[config.mk]
export PLATFORM = asap7
export DESIGN_NAME = regfile
export DESIGN_NICKNAME = d
export VERILOG_FILES = /design/src/rtl/regfile_pkg.sv /design/src/rtl/regfile_clear_fsm.sv /design/src/rtl/regfile.sv
export SDC_FILE = /design/constraint.sdc
export NUM_CORES = 1
export LEC_CHECK = 0
export ABC_AREA = 1
export BUFFER_PORTS_ARGS = -buffer_cell BUFx2_ASAP7_75t_R
export CORE_MARGIN = 1
export CORE_UTILIZATION = 25
export CORNER = BC
export CTS_CLUSTER_SIZE = 12
export DETAILED_ROUTE_END_ITERATION = 10
export PLACE_DENSITY = 0.52
export SYNTH_ARGS = -nofsm -noshare
export SYNTH_HDL_FRONTEND = slang
export SYNTH_SLANG_ARGS = --single-unit
[constraint.sdc]
# times in ps, capacitances in fF
create_clock -name clk -period 580 [get_ports clk]
set_input_delay 174 -clock clk [delete_from_list [all_inputs] [get_ports clk]]
set_output_delay 174 -clock clk [all_outputs]
set_load 5 [all_outputs]
[src/rtl/regfile_pkg.sv]
// Shared types and helpers for the RCPU register file.
package regfile_pkg;

    // Widest data word the byte-merge helper handles; W must not exceed it.
    localparam int MAXW = 64;
    localparam int MAXB = MAXW / 8;

    typedef enum logic {
        IDLE  = 1'b0,
        CLEAR = 1'b1
    } regfile_state_t;

    // Replace the bytes of old_word selected by be with those of new_word.
    function automatic logic [MAXW-1:0] be_merge(input logic [MAXW-1:0] old_word,
                                                 input logic [MAXW-1:0] new_word,
                                                 input logic [MAXB-1:0] be);
        logic [MAXW-1:0] merged;
        merged = old_word;
        for (int i = 0; i < MAXB; i++) begin
            if (be[i]) merged[8*i +: 8] = new_word[8*i +: 8];
        end
        return merged;
    endfunction

endpackage

[src/rtl/regfile_clear_fsm.sv]
// Sequential clear engine: walks every entry once after reset or a clear request.
//
//   state | meaning
//   ------+---------------------------------------------------------------
//   IDLE  | array usable; clr starts a new walk from entry 0
//   CLEAR | zeroing entry idx this cycle; ends after entry DEPTH-1
module regfile_clear_fsm
    import regfile_pkg::*;
#(
    parameter int DEPTH = 8,
    localparam int AW = $clog2(DEPTH)
) (
    input  logic          clk,
    input  logic          rst,
    input  logic          clr,
    output logic          busy,
    output logic          clr_we,
    output logic [AW-1:0] clr_idx
);

    regfile_state_t state;
    logic [AW-1:0]  idx;

    // State and walk index; clr is ignored while a walk is already running.
    always_ff @(posedge clk) begin
        if (!rst) begin
            state <= CLEAR;
            idx   <= '0;
        end else begin
            case (state)
                CLEAR: begin
                    if (idx == AW'(DEPTH - 1)) begin
                        state <= IDLE;
                        idx   <= '0;
                    end else begin
                        idx <= idx + 1'b1;
                    end
                end
                default: begin
                    if (clr) begin
                        state <= CLEAR;
                        idx   <= '0;
                    end
                end
            endcase
        end
    end

    assign busy    = (state == CLEAR);
    assign clr_we  = busy;
    assign clr_idx = idx;

endmodule

[src/rtl/regfile.sv]
// Two-read, one-write register file with byte enables, write-first bypass,
// optional hardwired-zero register 0 and a sequential clear engine.
module regfile
    import regfile_pkg::*;
#(
    parameter int W        = 16,
    parameter int DEPTH    = 8,
    parameter int ZERO_REG = 1,
    localparam int AW      = $clog2(DEPTH)
) (
    input  logic           clk,
    input  logic           rst,
    input  logic [AW-1:0]  rd_addr_a,
    output logic [W-1:0]   rd_data_a,
    input  logic [AW-1:0]  rd_addr_b,
    output logic [W-1:0]   rd_data_b,
    input  logic           wr_en,
    input  logic [AW-1:0]  wr_addr,
    input  logic [W-1:0]   wr_data,
    input  logic [W/8-1:0] wr_be,
    input  logic           clr,
    output logic           busy
);

    logic [W-1:0]  mem [DEPTH];
    logic          clr_we;
    logic [AW-1:0] clr_idx;
    logic          wr_ok;
    logic [W-1:0]  wr_word;
    logic [W-1:0]  nxt_a;
    logic [W-1:0]  nxt_b;

    regfile_clear_fsm #(
        .DEPTH (DEPTH)
    ) u_clear_fsm (
        .clk     (clk),
        .rst     (rst),
        .clr     (clr),
        .busy    (busy),
        .clr_we  (clr_we),
        .clr_idx (clr_idx)
    );

    // A write lands only in IDLE, outside reset, and not on the edge accepting clr.
    assign wr_ok   = rst && !busy && !clr && wr_en &&
                     !((ZERO_REG != 0) && (wr_addr == '0));
    assign wr_word = W'(be_merge(MAXW'(mem[wr_addr]), MAXW'(wr_data), MAXB'(wr_be)));

    // Read values as they will be after this edge's write (write-first bypass).
    always_comb begin
        nxt_a = (wr_ok && (wr_addr == rd_addr_a)) ? wr_word : mem[rd_addr_a];
        nxt_b = (wr_ok && (wr_addr == rd_addr_b)) ? wr_word : mem[rd_addr_b];
        if ((ZERO_REG != 0) && (rd_addr_a == '0)) nxt_a = '0;
        if ((ZERO_REG != 0) && (rd_addr_b == '0)) nxt_b = '0;
    end

    // Array update: clear walk has priority; contents are not touched by reset itself.
    always_ff @(posedge clk) begin
        if (rst) begin
            if (clr_we) begin
                mem[clr_idx] <= '0;
            end else if (wr_ok) begin
                mem[wr_addr] <= wr_word;
            end
        end
    end

    // Registered read ports; forced to zero in reset, during a clear and on clr acceptance.
    always_ff @(posedge clk) begin
        if (!rst || busy || clr) begin
            rd_data_a <= '0;
            rd_data_b <= '0;
        end else begin
            rd_data_a <= nxt_a;
            rd_data_b <= nxt_b;
        end
    end

endmodule
After elaboration in Yosys (flattened, before gate mapping)
Memories as Yosys holds them, arrays and structs flattened. A register that Yosys moved wholly into a read port is not among the register bits. Index checks and enable logic that the tools add are counted.

Bits in writable memories: 128. Bits in registers: 4. Logic and storage cells: 40. Memories: 1. Output and inout bits: 33.

Muxes and demuxes: 18. $add $sub $neg: 1. Reduce and logical (&&, ||, !) cells: 17. Equal/unequal tests: 1.

Memory list: mem (words 8, width 16, rd ports 3, clocked after memory_dff 2, write ports 1, line regfile.sv:25) `logic [W-1:0] mem [DEPTH];`.

Operator list (count): $mux 16 (1); $mux 8 (2); $reduce_or 16->1 (1); $mux 3 (4); $mux 1 (11); $logic_not 3->1 (3); $logic_and 1x1->1 (4); $logic_not 1->1 (4); $reduce_or 2->1 (2); $add 3x1->3 const B (1); $eq 3x3->1 const B (1); $logic_or 1x1->1 (2); $reduce_bool 2->1 (1).

Depth between registers and ports, before layout
Gate-level depths: netlist of run 1.

Word-level depth: 11. Depth in mapped cells: 13. Mapped depth without buffers: 11.

Hierarchy
From an unflattened synthesis of run 1, not the netlist that was laid out.

Cells, all modules: 1641. Area total of the unflattened synthesis: 190.546 um^2.

By module, submodules not included: regfile (instances 1, cells an instance 1616, seq. area each 46.656 um^2, area an instance 187.178 um^2); regfile_clear_fsm (instances 1, cells an instance 25, seq. area each 1.166 um^2, area an instance 3.368 um^2).

Worst setup path after synthesis of run 1
OpenSTA, ideal clock, no wires.

Kind: in2reg. Start point: input port wr_addr[1]. End point: memory mem[5][15]. Arrival: 363.5 ps. Cell stages on the path: 12. Slack: 201.4 ps. Required time: 564.9 ps. Path through: BUFx6f > NOR2x1 > AOI21x1 > BUFx4f > NAND2x2 > OA21x2 > BUFx6f > INVx2 > AND2x4 > NAND2x2 > BUFx2 > OA21x2.

Cells in the longest elaborated chain, start to end: 9. Elaborated cells between the ends (all ways): 13.

Ends and longest elaborated chain: from (decl) (line regfile.sv:18) `input logic [AW-1:0] wr_addr,`; $logic_not 3->1 (line regfile.sv:46) `!((ZERO_REG != 0) && (wr_addr == '0));`; $logic_not 1->1 (line regfile.sv:46); $logic_and 1x1->1 (line regfile.sv:45) `assign wr_ok = rst && !busy && !clr && wr_en &&`; $mux 1 (line regfile.sv:62) `end else if (wr_ok) begin`; $mux 1 (line regfile.sv:60) `if (clr_we) begin`; $mux 1 (line regfile.sv:59) `if (rst) begin`; $mux 1 (implied by the code) (line regfile.sv:63) `mem[wr_addr] <= wr_word;`; $reduce_or 16->1 (no source line); $mux 16 (no source line) (tied with other cells); to (decl) (line regfile.sv:25).

Several ways; a longest one is shown, not always the timed one.

Worst setup path in the final report of run 1
Start point: input port wr_addr[1]. End point: memory mem[1][15].

Same word-level chain as after synthesis.

==> results.md, run 1 <==
- Yosys warnings: 1
- RSZ-0062 raised after global routing: no
- Layout-stage area growth over the synthesis result: 7.39%
- Async set-or-reset flop fraction in the synthesized netlist: 0%
- Pin count of the biggest net entering global routing: 81
- Library cell with the largest summed area after synthesis: DFFHQNx1
- Library cell used as clock root buffer: BUFx8
- Total negative setup slack: 0 ps
- Power consumption: 0.00132 W
- Total die area: 765 µm²
- Time the final worst path needs with I/O delays and setup: ~430 ps
- Max-cap viol count: 0
- # setup viols final: 0
- Worst-case clock skew: 6.22 ps
- Total number of clock tree sinks: 164
- Average instance area after synthesis: between 0.1 and 0.15 µm²
- Ratio of routed vias to standard cells: 7.55
- Area of the mapped netlist: 165 µm²
- Clock tree buffer depth: 2
- Yosys top cell area share: 29.1%
- Width of the die: 27.7 µm
- Floorplan Core Area: 650 µm²
- Sum of overflow across all layers after global routing: 0
- Hold-fix buffer count after cts: 0
- # placed instances: 1657
- Power per Cell Area: 7480 nW/µm²
- Share of the clock period used by the worst path: 73.6%
- Skew-Pair Late Insertion Delay: 63 ps
- I/O Pins: 64
- Data required time at the worst endpoint: 626 ps
- Number of distinct library cells after synthesis: 25
- Initial drt markers: 239
- Overall global routing resource usage: 7.38%
- Type of the most critical hold path: reg -> reg
- Std-Cell Rows: 94
- IO Port Bufs: 63
- Post-Syn Nets: 1479
- Cell depth of the worst flop-to-flop path: 9
- Endpoint class of the critical path: register
- Worst rel slew slack: roughly half
- Critical path startpoint category: input pin
- Data arrival time of the critical path: 473 ps
- Vias in the first global route: 11000
- XOR/XNOR Fraction of Synth Area: 0%
- Total placed instance area: about 170 µm²
- Vertical extent of the die: 27.7 µm
- Compound-gate portion of the synthesized area: 40.1%
- Clock-pin transition on the worst setup and hold timing paths: 10 ps
- Post-synthesis adder-cell area fraction: 0%
- Classification of the worst setup path: in -> reg
- Nets: 1471
- Global-route wire length before repair: 6.81 mm
- Gate Count Post-Synth: approximately 1400
- Antenna fix cells: 0
- Post-Layout Inst Area: 177 µm²
- Number of setup buffers added after CTS: 0
- Non-filler cells in the finished layout: around 1700
- Number of H-tree levels: 4
- Cell count of the worst hold path: 2
- Starting utilization of the core area: 25.3%
- Layout filler cell count: a little under 3000
- Largest driver fanout on the critical path: 34
- Standby leakage power: 110 nW
- Total via count in the routed design: between 10000 and 15000
- Top FF cell, synth: DFFHQNx1
- Global placer's final weighted congestion: 0.575
- Share of final-layout standard cells stronger than drive strength 1: 28.6%
- Largest family of logic cells by synthesized area: compound AO/OA/AOI/OAI gates
- Remaining design rule violation count: 0
- Most frequent cell after synthesis: AO21x1
- Post-cts repair resize count: 0
- Slew at the pin with the worst max-slew slack: ~160 ps
- DRT Wirelength: 4.73 mm
- Maximum vdd drop: 2.65 mV
- CTS tree: built
- Synthesized-area fraction occupied by and/or/nand/nor cells: 20.7%
- Share of the yosys chip area belonging to registers: 29.1%
- ANT nets after route: 0
- Final hold vios: 0
- Yosys reg bits: between 150 and 200
- Slew Limit Fails: 0
- DRT Pass-1 Iters: 4
- Total half-perimeter wirelength after legalization and detailed placement: approximately 3.1 mm
- Hold WS: between 40 and 50 ps
- Top post-synthesis cells by count: 263 x AO21x1, 220 x OA21x2, 166 x INVx1, 164 x DFFHQNx1, 106 x NOR2x1
- Average detailed-routed wire length per instance: 2.80 µm
- Top cells by area in the synthesized netlist: DFFHQNx1 29%, AO21x1 14%, OA21x2 14%
- Maximum operating frequency: 2340 MHz
- Status: finished, final reports clean
- Clock buffer count from CTS: 17
==> final cells by class <==
class | count | area [µm²] | area share, %
timing repair buffer | 85 | 6.69 | 3.79
sequential | 164 | 47.8 | 27.1
inverter | 172 | 7.63 | 4.32
tap | 236 | 6.88 | 3.89
clock buffer | 21 | 6.65 | 3.76
multi-input combinational | 1000 | 100 | 56.6
clock inverter | 11 | 1.04 | 0.586
==> worst paths after layout <==
path,end,from,slack [ps]
hold reg to reg,mem[1][15],mem[1][15],46
setup / recovery,mem[1][15],wr_addr[1],153
setup reg to reg,mem[2][2],u_clear_fsm.busy,248
hold / removal,mem[1][15],mem[1][15],46
==> cell families after synthesis <==
family                 Yosys count
flip-flops                     164
AND/OR/NAND/NOR                343
buffers and inverters          284
AO/OA/AOI/OAI                  657
==> report_power, final <==
part / internal, W / switching, W
combinational: 0.000118 / 0.000142
clock: 0.000345 / 0.000211
sequential: 0.000472 / 0.0000329
==> per-layer routing <==
metal | GRT usage (%) | wire (µm)
M4 | 1.52 | 419
M2 | 18.5 | 2010
M6 | 0 | 0
M3 | 14.3 | 2220
M5 | 1.50 | 76
M7 | 0 | 0
==> cells in the final DEF (no fill, tap or decap) <==
cell type / n
AND2x2: 36
AND2x4: 1
AND3x1: 40
AO21x1: 263
AO22x1: 9
AOI21x1: 89
AOI221x1: 1
BUFx12: 2
BUFx16f: 16
BUFx2: 63
BUFx24: 2
BUFx3: 19
BUFx6f: 3
BUFx8: 1
DFFHQNx1: 164
INVx1: 166
INVx2: 5
INVx3: 6
INVx5: 2
INVx6: 4
NAND2x1: 85
NAND2x2: 15
NAND3x1: 39
NOR2x1: 106
NOR2x2: 4
OA211x2: 1
OA21x2: 220
OAI21x1: 74
OR2x2: 16
OR3x1: 1
==> worst max-delay path, stage by stage <==
cell and delay (ps):
BUFx2 13, BUFx3 39, INVx1 18, BUFx3 40, NAND3x1 27, INVx1 17
NOR2x1 16, NOR2x1 17, NAND2x2 62, OA21x2 32
==> state kept, by name, summed over array words and instances (netlist names) <==
signal,flops
rd_data_b,16
rd_data_a,16
u_clear_fsm.busy,1
u_clear_fsm.clr_idx,3
mem,128
==> per-stage QoR <==
step,util (%),setup WS [ps]
2_1_floorplan,-,201
3_3_place_gp,26.0,96.4
4_1_cts,27.2,162
5_1_grt,27.2,145
3_5_place_dp,26.0,95.9
6_report,27.2,153
Note: power is estimated with default switching activity, not from simulation.
==> inputs of run 2 (changes only) <==
==> constraint.sdc (replaced) <==
# times in ps, capacitances in fF
create_clock -name clk -period 400 [get_ports clk]
set_input_delay 120 -clock clk [delete_from_list [all_inputs] [get_ports clk]]
set_output_delay 120 -clock clk [all_outputs]
set_load 5 [all_outputs]
==> run 2 against run 1 <==
Net effect:
- utilization grew 0.50 points
- sequential share of layout area decreased by 0.49 points
- cell area grew 1.8%
- routed wire length grew 2.1%
- via count is 1.9% higher
- combinational power increased by 48%
- clock power increased by 47%
- clock-buffer cell count grew 5
- clock skew is 0.49 ps lower
- critical path depth rose by 1
- global-route usage up 0.14 points
- flip-flop and latch count stayed put
- largest cell class unchanged
- highest routed layer unchanged
==> results.md, run 2 (same netlist as run 1, synthesis figures left out) <==
- Critical path startpoint category: input pin
- Worst-case clock skew: 5.73 ps (-0.489 ps)
- Hold path startpoint: mem[1][14]
- Layout-stage area growth over the synthesis result: 9.36%
- DRT Pass-1 Iters: 4 (unchanged)
- Hold-fix buffer count after cts: 0 (unchanged)
- Number of setup buffers added after CTS: 0 (unchanged)
- Slew at the pin with the worst max-slew slack: 163 ps (+4.00 ps)
- Data required time at the worst endpoint: 452 ps (-175 ps)
- Vertical extent of the die: 27.7 µm (unchanged)
- Detailed-routed wire length on M3: 2.24 mm (+0.90%)
- Average detailed-routed wire length per instance: 2.81 µm (+0.49%)
- Most frequent cells in the layout: 263 x AO21x1, 220 x OA21x2, 166 x INVx1, 164 x DFFHQNx1, 106 x NOR2x1
- Skew-Pair Late Insertion Delay: 62 ps (about the same)
- Time the final worst path needs with I/O delays and setup: 317 ps
- Endpoint class of the critical path: register
- Std-Cell Rows: 94 (unchanged)
- Initial drt markers: 213 (-11%)
- Clock tree buffer depth: 2 (unchanged)
- Layout filler cell count: 2965 (+2.2%)
- Remaining design rule violation count: 0 (unchanged)
- Width of the die: 27.7 µm (unchanged)
- # setup viols final: 0 (unchanged)
- Largest driver fanout on the critical path: 10 (-71%)
- Vias in the first global route: 11000 (+0.33%)
- Slew Limit Fails: 0 (unchanged)
- Clock-pin transition on the worst setup and hold timing paths: 10 ps (about the same)
- Number of H-tree levels: 4 (unchanged)
- DRT Wirelength: 4.83 mm (+2.1%)
- CTS tree: built
- Wire length on M2: 2.03 mm (+0.85%)
- Overall global routing resource usage: 7.53% (+0.14 points)
- Classification of the worst setup path: in -> reg
- Worst rel slew slack: 49.0% (-1.3 points)
- Power per Cell Area: 10800 nW/µm² (+44%)
- Most flops, register: mem
- Share of final-layout standard cells stronger than drive strength 1: 29.9% (+1.3 points)
- Total number of clock tree sinks: 164 (unchanged)
- Non-filler cells in the finished layout: 1716 (+1.6%)
- Cell depth of the worst flop-to-flop path: 8 (-1)
- Data arrival time of the critical path: 369 ps (-104 ps)
- Largest registers: mem: 128 flops, rd_data_a: 16 flops, rd_data_b: 16 flops
- I/O Pins: 64 (unchanged)
- Share of the clock period used by the worst path: between 70% and 80%
- Worst setup slack for register-to-register paths: 110 ps (-138 ps)
- Startpoint of the worst register-to-register path: u_clear_fsm.busy
- Number of flip-flops under the largest register name: 128 (unchanged)
- M4 WL: 479 µm (+14%)
- Total die area: 765 µm² (unchanged)
- IO Port Bufs: 63 (unchanged)
- Sum of overflow across all layers after global routing: 0 (unchanged)
- Nets: 1500 (+2.0%)
- End point of the most critical hold path: mem[1][14]
- Status: finished, final reports clean
- Antenna fix cells: 0 (unchanged)
- Cell count of the worst hold path: 2 (unchanged)
- Total via count in the routed design: 13000 (+1.9%)
- Library cell used as clock root buffer: BUFx8
- Clock buffer count from CTS: 17 (unchanged)
- ANT nets after route: 0 (unchanged)
- Total half-perimeter wirelength after legalization and detailed placement: 3.28 mm (+5.6%)
- Commonest non-fill, non-tap cell in the layout: AO21x1
- Type of the most critical hold path: reg -> reg
- Total negative setup slack: 0 ps (unchanged)
- Ratio of routed vias to standard cells: 7.58 (+0.34%)
- RSZ-0062 raised after global routing: no
- Global-route wire length before repair: 6.93 mm (+1.7%)
- Maximum operating frequency: approximately 3200 MHz
- Worst reg2reg endpoint: mem[6][15]
- Core Util, Final: 27.7% (+0.50 points)
- Final hold vios: 0 (unchanged)
- Maximum vdd drop: 4.11 mV (+55%)
- Standby leakage power: 115 nW (+4.5%)
- Power consumption: 0.00194 W (+47%)
- Global placer's final weighted congestion: 0.581 (+0.99%)
- Post-cts repair resize count: 0 (unchanged)
- Floorplan Core Area: 650 µm² (unchanged)
- # placed instances: 1686 (+1.8%)
- Max-cap viol count: 0 (unchanged)
- Pin count of the biggest net entering global routing: 50 (-38%)
- Starting utilization of the core area: 25.3% (unchanged)
run 2: area by class of cell:
class | instances | area, µm² | share of cell area [%]
flip-flops and latches | 164 | 47.8 | 26.6
clock buffers | 26 | 7.42 | 4.12
clock inverters | 4 | 0.321 | 0.178
repair buffers | 114 | 9.87 | 5.49
well taps | 236 | 6.88 | 3.82
multi-input cells | 1000 | 100 | 55.6
inverters | 172 | 7.63 | 4.24
run 2: critical path, stage by stage:
cell	delay (ps)
BUFx2	19
INVx1	18
AOI21x1	24
BUFx3	27
NAND3x1	11
INVx1	17
NOR2x1	16
NOR2x1	20
NAND2x2	28
INVx1	36
AO21x1	25
run 2: per-layer routing:
| layer | GRT usage [%] | part of all wire (%) | vias to the layer above |
|---|---|---|---|
| M3 | 14.6 | 46 | 799 |
| M6 | 0 | 0 | 0 |
| M1 | - | - | 4860 |
| M5 | 1.49 | 1.6 | 0 |
| M4 | 2.14 | 9.9 | 55 |
| M2 | 18.5 | 42 | 7293 |
| M7 | 0 | 0 | - |
run 2: worst max-delay path by stage:
| stage | start | endpoint | slack, ps | depth (start not counted) |
|---|---|---|---|---|
| finish | wr_addr[0] | mem[6][15] | 83 | 11 |
| global placement | wr_addr[0] | mem[6][15] | 27 | 11 |
| floorplan | wr_addr[1] | mem[5][15] | 75 | 12 |
| detailed placement | wr_addr[0] | mem[2][6] | 27 | 11 |
| global route | wr_addr[0] | mem[6][15] | 79 | 11 |
| CTS | wr_addr[0] | mem[6][15] | 91 | 11 |
run 2: power breakdown:
| part | switching, W | internal (W) | leakage (nW) |
|---|---|---|---|
| Clock | 0.000282 | 0.000535 | 7.64 |
| Combinational | 0.000209 | 0.000177 | 81.0 |
| Sequential | 0.0000496 | 0.000685 | 26.3 |
run 2: metrics by stage:
step	worst slack (ps)	hold slack, ps	cell area [µm²]
floorplan	75.4	44.0	165
global placement	26.6	45.1	172
detailed placement	26.8	45.2	172
CTS	90.6	45.8	180
global route	79.1	46.8	180
finish	83.1	45.6	180
==> inputs of run 3 (changes only) <==
==> constraint.sdc (replaced) <==
# times in ps, capacitances in fF
create_clock -name clk -period 324 [get_ports clk]
set_input_delay 97.2 -clock clk [delete_from_list [all_inputs] [get_ports clk]]
set_output_delay 97.2 -clock clk [all_outputs]
set_load 5 [all_outputs]
==> run 3 against run 2 <==
Net effect:
- total power rose by 24%
- routed wire length did not move
- setup slack got worse by 58 ps
- cell count rose by 2.7%
- via count rose by 1.6%
- clock skew rose by 0.54 ps
- global-route usage barely moved
- critical endpoint is now mem[3][3]
- combinational power rose by 28%
- cell area rose by 3.1%
- die area did not move
- utilization rose by 0.85 points
==> results.md, run 3 (same netlist as run 1, synthesis figures left out) <==
- Max-cap viol count: 0 (unchanged)
- Critical path startpoint category: input pin
- Overall global routing resource usage: 7.53% (about the same)
- Power per Cell Area: 13000 nW/µm² (+21%)
- Floorplan Core Area: 650 µm² (unchanged)
- Data required time at the worst endpoint: 378 ps (-73 ps)
- Vias in the first global route: 11100 (+0.42%)
- Slowest-stage cell, CP: NAND3x1
- Commonest non-fill, non-tap cell in the layout: AO21x1
- Classification of the worst setup path: in -> reg
- Total via count in the routed design: 13200 (+1.6%)
- Largest stage delay on the critical path: 60 ps (+24 ps)
- Hold-fix buffer count after cts: 0 (unchanged)
- Share of final-layout standard cells stronger than drive strength 1: 32.0% (+2.1 points)
- Final hold vios: 0 (unchanged)
- Most common cell on crit path: NAND2x2
- Maximum operating frequency: 3340 MHz
- Pin count of the biggest net entering global routing: 83 (+66%)
- Ratio of routed vias to standard cells: 7.50 (-1.0%)
- Remaining design rule violation count: 0 (unchanged)
- Maximum vdd drop: 5.00 mV (+22%)
- Endpoint class of the critical path: register
- Clock buffer count from CTS: 17 (unchanged)
- Initial drt markers: 222 (+4.2%)
- Pre-CTS setup slack: -1.88 ps (-28.6 ps)
- Global placer's final weighted congestion: 0.572 (-1.4%)
- Clock-pin transition on the worst setup and hold timing paths: 10 ps (about the same)
- Total die area: 765 µm² (unchanged)
- Layout filler cell count: 2957 (-0.27%)
- Largest driver fanout on the critical path: 82 (+72)
- RSZ-0062 raised after global routing: no
- IO Port Bufs: 63 (unchanged)
- Non-filler cells in the finished layout: 1762 (+2.7%)
- Data arrival time of the critical path: 353 ps (-15 ps)
- Number of H-tree levels: 4 (unchanged)
- Post-cts repair resize count: 0 (unchanged)
- Antenna fix cells: 0 (unchanged)
- Type of the most critical hold path: reg -> reg
- Total half-perimeter wirelength after legalization and detailed placement: 3.36 mm (+2.6%)
- I/O Pins: 64 (unchanged)
- ANT nets after route: 0 (unchanged)
- # setup viols final: 0 (unchanged)
- Share of the clock period used by the worst path: between 90% and 100%
- Layout-stage area growth over the synthesis result: 12.7%
- Nets: 1544 (+2.9%)
- Total number of clock tree sinks: 164 (unchanged)
- # placed instances: 1730 (+2.6%)
- Clock tree buffer depth: 2 (unchanged)
- Starting utilization of the core area: 25.3% (unchanged)
- Crit path setup slack, layout: 25.0 ps (-58.1 ps)
- Vertical extent of the die: 27.7 µm (unchanged)
- Standby leakage power: 122 nW (+5.9%)
- Global-route wire length before repair: 6.97 mm (+0.61%)
- Slew Limit Fails: 0 (unchanged)
- Post-Layout Inst Area: 185 µm² (+3.1%)
- Width of the die: 27.7 µm (unchanged)
- Most flops, register: mem
- DRT Wirelength: 4.83 mm (unchanged)
- Worst rel slew slack: 57.0% (+8.1 points)
- Number of setup buffers added after CTS: 0 (unchanged)
- CTS tree: built
- Power consumption: 0.00241 W (+24%)
- Time the final worst path needs with I/O delays and setup: 299 ps
- Std-Cell Rows: 94 (unchanged)
- Total placed instance area: 178 µm² (+3.2%)
- Average detailed-routed wire length per instance: 2.74 µm (-2.6%)
- Cells traversed along the worst timing path: BUFx2 -> BUFx24 -> NAND3x1 -> NAND2x2 -> AND2x4 -> NAND2x2 -> BUFx3 -> NOR2x1 -> AO21x1
- Sum of overflow across all layers after global routing: 0 (unchanged)
- Skew-Pair Late Insertion Delay: 63 ps (about the same)
- DRT Pass-1 Iters: 4 (unchanged)
- Slew at the pin with the worst max-slew slack: 138 ps (-25.8 ps)
- Largest registers: mem: 128 flops, rd_data_a: 16 flops, rd_data_b: 16 flops
- Status: finished, final reports clean
- Library cell used as clock root buffer: BUFx8
- Most frequent cells in the layout: 263 x AO21x1, 220 x OA21x2, 166 x INVx1, 164 x DFFHQNx1, 106 x NOR2x1
- Worst-case clock skew: 6.27 ps (+0.542 ps)
- Number of flip-flops under the largest register name: 128 (unchanged)
run 3: final cells by class:
class	instances	area [µm²]	area share, %
multi-input cells	1000	100	53.9
flip-flops and latches	164	47.8	25.8
repair buffers	158	15.4	8.28
inverters	172	7.63	4.11
clock buffers	25	7.16	3.86
well taps	236	6.88	3.71
clock inverters	7	0.627	0.338
run 3: path summary, 6_finish.rpt:
check	startpoint	to	slack, ps	cells after the start
setup / recovery	wr_addr[0]	mem[3][3]	25	9
hold / removal	mem[1][14]	mem[1][14]	45	2
setup reg to reg	u_clear_fsm.busy	mem[4][15]	59	11
hold reg to reg	mem[1][14]	mem[1][14]	45	2
run 3: layer usage:
metal,global-route usage [%],wire length [µm]
M3,14.3,2210
M6,0,0
M5,1.40,71
M2,19.3,2080
M7,0,0
M4,1.62,465
run 3: power breakdown:
group | internal (W) | switching (W)
logic | 0.000234 | 0.000261
registers | 0.000845 | 0.0000609
clock network | 0.000643 | 0.000367
total | 0.00172 | 0.000688
run 3: metrics by stage:
step                      TNS (ps)  hold WS [ps]  utilization [%]
final                            0          45.4             28.5
after global routing             0          45.6             28.5
after CTS                        0          45.3             28.5
after detailed placement     -6.99          44.9             27.3
after global placement       -8.26          44.9             27.3
after floorplan                  0          44.0                -
run 3: worst max-delay path: cells and delay by family:
family	cells	cell delay [ps]
simple gates	5	128
buf+inv	3	61
compound gates	1	18
